### src/rtl/batalha_pkg.sv
// Shared definitions for the ship placement block.
// Holds the FSM state codes, the orientation constants, the default
// coordinate width and the packed-cell width helper.
package batalha_pkg;

  typedef enum logic [1:0] {
    StIdle   = 2'd0,
    StEdit   = 2'd1,
    StCommit = 2'd2,
    StDone   = 2'd3
  } state_e;

  localparam logic OrientHorizontal = 1'b0;
  localparam logic OrientVertical   = 1'b1;

  localparam int unsigned CoordWDefault = 4;

  // Width of the packed cell vector: each cell carries an X and a Y coordinate.
  function automatic int unsigned cells_width(input int unsigned ship_len,
                                              input int unsigned coord_w);
    return ship_len * 2 * coord_w;
  endfunction

endpackage

### src/rtl/button_conditioner.sv
// Conditions one raw active-low push button into a single-cycle press pulse.
// Optional debounce is compiled in when BUTTON_DEBOUNCE_EN is defined.
//
// Ports:
//   clk      system clock, rising edge
//   reset    asynchronous, active-low
//   btn_raw  raw asynchronous button level, 0 = pressed
//   pulse    one-cycle pulse on each press (falling edge of the conditioned level)
module button_conditioner #(
  parameter int unsigned DEBOUNCE_CYCLES = 16
) (
  input  logic clk,
  input  logic reset,
  input  logic btn_raw,
  output logic pulse
);

  logic       sync1_q, sync2_q;
  logic       level;
  logic       prev_q;
  logic [1:0] fill_q;
  logic       armed_q, armed_d;

  if (DEBOUNCE_CYCLES < 1) begin : g_param_check
    $error("button_conditioner: DEBOUNCE_CYCLES must be at least 1");
  end

  always_ff @(posedge clk or negedge reset) begin
    if (!reset) begin
      sync1_q <= 1'b1;
      sync2_q <= 1'b1;
      prev_q  <= 1'b1;
      fill_q  <= '0;
      armed_q <= 1'b0;
    end else begin
      sync1_q <= btn_raw;
      sync2_q <= sync1_q;
      prev_q  <= level;
      fill_q  <= {fill_q[0], 1'b1};
      armed_q <= armed_d;
    end
  end

`ifdef BUTTON_DEBOUNCE_EN
  localparam int unsigned CntW = $clog2(DEBOUNCE_CYCLES + 1);

  logic [CntW-1:0] cnt_q, cnt_d;
  logic            level_q, level_d;

  // Level follows the synchronizer only after DEBOUNCE_CYCLES consecutive
  // samples that disagree with the current level.
  always_comb begin
    level_d = level_q;
    cnt_d   = '0;
    if (sync2_q != level_q) begin
      if (cnt_q == CntW'(DEBOUNCE_CYCLES - 1)) begin
        level_d = sync2_q;
      end else begin
        cnt_d = cnt_q + CntW'(1);
      end
    end
  end

  always_ff @(posedge clk or negedge reset) begin
    if (!reset) begin
      cnt_q   <= '0;
      level_q <= 1'b1;
    end else begin
      cnt_q   <= cnt_d;
      level_q <= level_d;
    end
  end

  assign level = level_q;
`else
  assign level = sync2_q;
`endif

  // Pulses are suppressed until the button has been seen released after
  // reset, so a button held through reset release never fires. fill_q[1]
  // marks that sync2_q holds a real sample rather than its reset value.
  always_comb begin
    armed_d = armed_q | (fill_q[1] & sync2_q & level);
  end

  assign pulse = armed_q & prev_q & ~level;

endmodule

### src/rtl/ship_placement_cursor.sv
// Ship placement cursor: moves and rotates a ship on a square board using
// four push buttons, then offers the committed cell list to memory.
// Optional button debounce: define BUTTON_DEBOUNCE_EN.
//
// Ports:
//   clk          system clock, rising edge
//   reset        asynchronous, active-low
//   start        IDLE->EDIT request, and DONE->IDLE return
//   btn_select   raw active-low button, move anchor +X
//   btn_enter    raw active-low button, move anchor +Y
//   btn_rotate   raw active-low button, toggle orientation
//   btn_confirm  raw active-low button, commit placement
//   place_ready  memory-side accept of the committed placement
//   positions    packed cells, cell i at [i*2*COORD_W +: 2*COORD_W], X low, Y high
//   place_valid  committed placement offered to memory
//   vertical     orientation, 0 = horizontal
//   state        current FSM state code
module ship_placement_cursor
  import batalha_pkg::*;
#(
  parameter int unsigned GRID_SIZE       = 10,
  parameter int unsigned SHIP_LEN        = 3,
  parameter int unsigned COORD_W         = CoordWDefault,
  parameter int unsigned DEBOUNCE_CYCLES = 16
) (
  input  logic                                      clk,
  input  logic                                      reset,
  input  logic                                      start,
  input  logic                                      btn_select,
  input  logic                                      btn_enter,
  input  logic                                      btn_rotate,
  input  logic                                      btn_confirm,
  input  logic                                      place_ready,
  output logic [cells_width(SHIP_LEN, COORD_W)-1:0] positions,
  output logic                                      place_valid,
  output logic                                      vertical,
  output logic [1:0]                                state
);

  localparam int unsigned CellW = 2 * COORD_W;

  // Largest anchor on the long axis that still keeps the whole ship on board.
  localparam logic [COORD_W-1:0] MaxLong = COORD_W'(GRID_SIZE - SHIP_LEN + 1);
  localparam logic [COORD_W-1:0] Grid    = COORD_W'(GRID_SIZE);
  localparam logic [COORD_W-1:0] One     = COORD_W'(1);

  logic sel_p, ent_p, rot_p, cfm_p;

  state_e             state_q, state_d;
  logic [COORD_W-1:0] ax_q, ax_d;
  logic [COORD_W-1:0] ay_q, ay_d;
  logic               vert_q, vert_d;

  button_conditioner #(
    .DEBOUNCE_CYCLES(DEBOUNCE_CYCLES)
  ) u_cond_select (
    .clk    (clk),
    .reset  (reset),
    .btn_raw(btn_select),
    .pulse  (sel_p)
  );

  button_conditioner #(
    .DEBOUNCE_CYCLES(DEBOUNCE_CYCLES)
  ) u_cond_enter (
    .clk    (clk),
    .reset  (reset),
    .btn_raw(btn_enter),
    .pulse  (ent_p)
  );

  button_conditioner #(
    .DEBOUNCE_CYCLES(DEBOUNCE_CYCLES)
  ) u_cond_rotate (
    .clk    (clk),
    .reset  (reset),
    .btn_raw(btn_rotate),
    .pulse  (rot_p)
  );

  button_conditioner #(
    .DEBOUNCE_CYCLES(DEBOUNCE_CYCLES)
  ) u_cond_confirm (
    .clk    (clk),
    .reset  (reset),
    .btn_raw(btn_confirm),
    .pulse  (cfm_p)
  );

  always_comb begin
    state_d = state_q;
    ax_d    = ax_q;
    ay_d    = ay_q;
    vert_d  = vert_q;
    unique case (state_q)
      StIdle: begin
        if (start) begin
          state_d = StEdit;
          ax_d    = One;
          ay_d    = One;
          vert_d  = OrientHorizontal;
        end
      end
      StEdit: begin
        // Single action per cycle; lower-priority pulses are dropped.
        if (cfm_p) begin
          state_d = StCommit;
        end else if (rot_p) begin
          vert_d = ~vert_q;
          if (vert_q == OrientHorizontal) begin
            if (ay_q > MaxLong) ay_d = MaxLong;
          end else begin
            if (ax_q > MaxLong) ax_d = MaxLong;
          end
        end else if (sel_p) begin
          // Wrap tests compare the current anchor so the +1 never overflows.
          if (vert_q == OrientVertical) begin
            ax_d = (ax_q >= Grid) ? One : ax_q + One;
          end else begin
            ax_d = (ax_q >= MaxLong) ? One : ax_q + One;
          end
        end else if (ent_p) begin
          if (vert_q == OrientVertical) begin
            ay_d = (ay_q >= MaxLong) ? One : ay_q + One;
          end else begin
            ay_d = (ay_q >= Grid) ? One : ay_q + One;
          end
        end
      end
      StCommit: begin
        if (place_ready) state_d = StDone;
      end
      StDone: begin
        if (start) state_d = StIdle;
      end
      default: state_d = StIdle;
    endcase
  end

  always_ff @(posedge clk or negedge reset) begin
    if (!reset) begin
      state_q <= StIdle;
      ax_q    <= '0;
      ay_q    <= '0;
      vert_q  <= OrientHorizontal;
    end else begin
      state_q <= state_d;
      ax_q    <= ax_d;
      ay_q    <= ay_d;
      vert_q  <= vert_d;
    end
  end

  // Cells are derived from the registered anchor; IDLE reports no ship.
  always_comb begin
    positions = '0;
    if (state_q != StIdle) begin
      for (int i = 0; i < SHIP_LEN; i++) begin
        positions[i*CellW +: COORD_W] =
            ax_q + ((vert_q == OrientVertical) ? '0 : COORD_W'(i));
        positions[i*CellW + COORD_W +: COORD_W] =
            ay_q + ((vert_q == OrientVertical) ? COORD_W'(i) : '0);
      end
    end
  end

  assign place_valid = (state_q == StCommit);
  assign vertical    = vert_q;
  assign state       = state_q;

endmodule

### config.mk
export PLATFORM = asap7
export DESIGN_NAME = ship_placement_cursor
export DESIGN_NICKNAME = d
export VERILOG_FILES = /design/src/rtl/batalha_pkg.sv /design/src/rtl/button_conditioner.sv /design/src/rtl/ship_placement_cursor.sv
export SDC_FILE = /design/constraint.sdc
export NUM_CORES = 1
export LEC_CHECK = 0
export ABC_CLOCK_PERIOD_IN_PS = 240
export BUFFER_PORTS_ARGS = -buffer_cell BUFx2_ASAP7_75t_R
export CAP_MARGIN = 20
export CORE_UTILIZATION = 45
export CORNER = BC
export CTS_CLUSTER_DIAMETER = 25
export DETAILED_ROUTE_END_ITERATION = 10
export PLACE_DENSITY = 0.72
export SLEW_MARGIN = 20
export SYNTH_ARGS = -nofsm -noshare
export SYNTH_HDL_FRONTEND = slang
export SYNTH_SLANG_ARGS = --single-unit
### constraint.sdc
# times in ps, capacitances in fF
create_clock -name clk -period 240 [get_ports clk]
set_input_delay 48 -clock clk [delete_from_list [all_inputs] [get_ports clk]]
set_output_delay 48 -clock clk [all_outputs]
set_load 1 [all_outputs]
Yosys cells after proc, flatten, opt, wreduce, memory -nomap -nowiden
Cells that the tools add are included.
Cells by class
  $mul: 0
  $add $sub $neg: 6
  shift operators: 0
  multiplexer cells: 34
  magnitude comparators: 6
  equality and inequality tests: 16
  reduce and logical (&&, ||, !) cells: 7
  divide/modulo/power cells: 0
  bitwise operators: 25
Operators with widths (number)
  $mux W4: 18
  $mux W24: 1
  $ne A3 B3 Y1 const B: 7
  $and A1 B1 Y1: 16
  $ge A4 B4 Y1 const B: 4
  $pmux W4 S2: 2
  $mux W2: 6
  $ne A2 B2 Y1 const B: 6
  $add A4 B1 Y4: 2
  $add A4 B1 Y4 const B: 2
  $add A4 B2 Y4: 2
  $gt A4 B4 Y1 const B: 2
  $pmux W2 S4: 1
  $reduce_and A4 Y1: 2
  $reduce_and A7 Y1: 1
  $reduce_and A6 Y1: 1
  $mux W1: 5
  $not A1 Y1: 5
  $eq A2 B2 Y1 const B: 2
  $or A1 B1 Y1: 4
  $reduce_bool A2 Y1: 2
  $eq A2 B1 Y1 const B: 1
  $logic_not A2 Y1: 1
  $pmux W1 S2: 1
Storage, ports and cells
  latch bits: 0
  memory bits (writable): 0
  logic and storage cells: 118
  memories: 0
  input port bits: 8
  output and inout bits: 28
  memory bits (read-only): 0
  flip-flop bits (word level): 35

Longest topological paths before layout
  depth in word-level cells: 8
  depth in mapped cells: 6
  mapped depth without buffers: 5

Cells and area by module
A second synthesis with hierarchy kept.
Unflattened totals
  cell total of the unflattened synthesis: 193
  area, all modules: 28.329 um^2
By module, submodules not included
  ship_placement_cursor: times used 1, sequential area each 4.170 um^2, cells an instance 145, area each 16.723 um^2
  button_conditioner: times used 4, sequential area each 2.274 um^2, cells an instance 12, area each 2.901 um^2

Worst setup path after synthesis
No wires, ideal clock.
  kind: register to output
  start: register vert_q, in the netlist vertical
  end: output positions[15]
  path buffers: 1
  stages on the path, launching flop included: 6
  path slack: 38.9 ps
  arrival time: 153.1 ps
  data required time: 192.0 ps
  cells stage by stage: DFFASRHQNx1 -> BUFx2 -> OR3x1 -> OR2x2 -> XNOR2x2 -> AND2x2
On the way
  longest elaborated chain between the ends: 3
Ends and longest elaborated chain
  start: declaration: RTL line ship_placement_cursor.sv:52  | logic vert_q, vert_d;
  start signal: assignment: RTL line ship_placement_cursor.sv:145  | vert_q <= OrientHorizontal;
  start signal: assignment: RTL line ship_placement_cursor.sv:150  | vert_q <= vert_d;
  $mux W1: RTL line ship_placement_cursor.sv:162  | ay_q + ((vert_q == OrientVertical) ? COORD_W'(i) : '0);
  $add A4 B1 Y4: RTL line ship_placement_cursor.sv:162
  $mux W24: RTL line ship_placement_cursor.sv:157  | if (state_q != StIdle) begin
  end: declaration: RTL line ship_placement_cursor.sv:34  | output logic [cells_width(SHIP_LEN, COORD_W)-1:0] positions,
No other way between the ends.

Worst setup path after layout
  start: register vert_q, in the netlist vertical
  end: output positions[11]
On the way
  longest elaborated chain between the ends: 3
Ends and longest elaborated chain
  $mux W1: RTL line ship_placement_cursor.sv:160  | ax_q + ((vert_q == OrientVertical) ? '0 : COORD_W'(i));
  $add A4 B1 Y4: RTL line ship_placement_cursor.sv:160
  $mux W24: RTL line ship_placement_cursor.sv:157
No other way between the ends.

==> reports/results.tsv <==
metric	value	unit
status	complete, no violations	
M2 wire length	168	um
Setup Crit Path Kind	reg2out	
area grow syn2layout	25.7	%
Crit Path Max Fanout	4	
Post-DP Area	29.9	um2
Final nets	261	
Worst Hold Path EP	u_cond_confirm.sync1_q	
max_cap viols	0	
Worst Setup End Kind	output port	
minimum hold slack	7.62	ps
DR DRC count	0	
Yosys warning count	1	
placed cells	289	
core area	54.3	um2
cell count of the worst reg-to-reg path	5	
initial drt markers	27	
Worst setup SP type	flip-flop	
cell taking the most area after synthesis	DFFASRHQNx1	
Hold/Removal Path Class	in2reg	
hold path depth	1	
Die Span Y	9.49	um
Starting Density	46.4	%
root buffer cell	BUFx2	
Setup Skew	2.87	ps
Tcrit/Tclk final	98.1	%
Final Max Tran Viols	0	
first-pass GRT wire length	767	um
antenna-violating nets left	0	
Tmin final	235	ps
vias in the first global route	1728	
Setup Slack @ Placement	28.4	ps
design area	31.7	um2
share of the synthesized area in the top cell type	43.6	%
Setup violations, final	0	
CTS tree	done	
Clock Tree Buf Depth	2	
Cells after Synth	178	
flop2flop setup slack	29	ps
die width	9.49	um
RePlAce Congestion	0.526	
RSZ-0062 raised after global routing	true	
Antenna diodes	0	
Primary FF master, synth	DFFASRHQNx1	
H-tree depth	2	
# hold bufs at CTS	0	
Num Clock Sinks	29	
via count	1833	
Critical Path AT	187	ps
M3 wire len	225	um
Vias per Instance	5.95	
Async S/R FF share, synth	100	%
Boundary Pins	36	
worst vdd ir	4880	uV
static leakage	17.1	nW
hold path start	btn_confirm	
largest cells by area after synthesis	DFFASRHQNx1 (44%), AND2x2 (7.6%), AO21x1 (4.2%)	
Routed WL	450	um
FMAX	4250	MHz
final hold vios	0	
start of the worst register-to-register path	state[0]	
Clk Latency, worst-skew pair	37	ps
Setup WS post-layout	4.67	ps
Pre-antenna DRT Iters	2	
routed len/inst	1.46	um
post-synthesis sequential element count	29	
M4 Wirelength	47	um
global route overflow	0	
Clk pin slew, worst setup/hold paths	22	ps
row count	27	
layout cell share with drive strength beyond 1	44.1	%
Die ar.	90.0	um2
number of CTS-inserted buffers	5	
total track usage	6.61	%
Pwr Total	962	uW
Worst Max-Slew Pin Slew	109	ps
Yosys cell types	32	
WP data required	192	ps
final non-filler cell total	308	
worst r2r dst	ay_q[2]	
post-DP HPWL	344	um
Power Density	30300	nW/um2
synthesized area per cell	0.142	um2
register area share after synthesis	43.6	%
Post-Syn Area	25.2	um2
max_slew headroom	66.0	%
port bufs	35	
largest net degree at the start of global routing	30	
==> worst max-delay path: stages (launching register included) <==
cell and delay [ps]:
DFFASRHQNx1 51, INVx1 14, OR3x1 25, NOR2x1 10, XNOR2x2 25, AND2x2 13
BUFx3 12
==> through the flow <==
step,setup TNS [ps],utilization (%)
floorplan,0,-
global placement,0,55.1
detailed placement,0,55.1
CTS,0,57.6
global route,-2.10,58.3
finish,0,58.3
==> repair_timing <==
item | CTS | global route
setup endpoints to repair | 16 | 3
pin swaps | 1 | 2
gates resized for setup | 1 | 2
setup buffers | 7 | 4
==> cell usage in the layout, fill, tap and decap left out <==
cell / count
BUFx3: 19
BUFx2: 38
AND4x1: 2
OA33x2: 1
OA21x2: 4
NAND2x1: 8
AO221x1: 3
OA211x2: 4
BUFx8: 1
AOI21x1: 4
INVx1: 15
AO211x2: 1
NOR3x1: 2
OAI21x1: 5
DFFASRHQNx1: 29
INVx3: 1
INVx4: 1
AND5x1: 5
AND4x2: 2
XNOR2x2: 5
NAND2x2: 1
TIEHIx1: 30
AO21x1: 12
AND2x2: 22
OR3x1: 6
XOR2x2: 2
NOR2x1: 9
INVx2: 5
NAND3x1: 1
AO32x1: 1
OR4x2: 1
OR2x2: 2
AO221x2: 2
AND3x1: 10
==> worst max path at each step <==
| stage | end | start | slack [ps] |
|---|---|---|---|
| finish | positions[11] | vertical | 5 |
| global route | positions[11] | vertical | -2 |
| CTS | positions[11] | vertical | 2 |
| detailed placement | positions[11] | vertical | 28 |
| global placement | positions[11] | vertical | 30 |
| floorplan | positions[15] | vertical | 39 |
==> area by class of cell <==
class	count	area (um2)
clock buffers	6	0.539
clock inverters	2	0.160
fillers	314	22.6
inverters	20	0.948
multi-input cells	115	12.1
flip-flops and latches	29	11.0
well taps	54	1.57
tie cells	30	1.31
repair buffers	52	4.07
==> per-layer routing <==
metal  vias up  GRT usage (%)  share of wire (%)
M1         720              -                  -
M2        1005           13.8                 37
M3          95           13.5                 50
M4          13           2.71                 10
M5           0           2.16                1.8
M6           0              0                  0
M7           -              0                  0
==> synth_stat cells, types with 2 or more instances <==
library cell,count
OR3x1,6
AND4x1,2
AND4x2,2
AOI21x1,4
OAI21x1,5
AND2x2,22
BUFx3,4
NOR2x1,9
AO21x1,12
NOR3x1,2
BUFx2,6
BUFx6f,2
AND3x1,10
OA21x2,4
AO221x1,3
DFFASRHQNx1,29
OR2x2,2
OA211x2,4
AO221x2,2
AND5x1,5
INVx1,15
INVx2,5
XNOR2x2,5
NAND2x1,9
XOR2x2,2
==> power breakdown <==
group	internal [mW]	switching, mW	leakage [nW]
Combinational	0.331	0.285	13.2
Sequential	0.192	0.0324	3.42
Clock	0.0516	0.0691	0.484
==> cells by family after synthesis <==
logic type	share of synthesized area, %
simple gates	26.5
flops	43.6
xor+xnor	4.45
other cells	0.173
buf+inv	8.50
compound gates	16.8
Note: power is estimated with default switching activity, not from simulation.
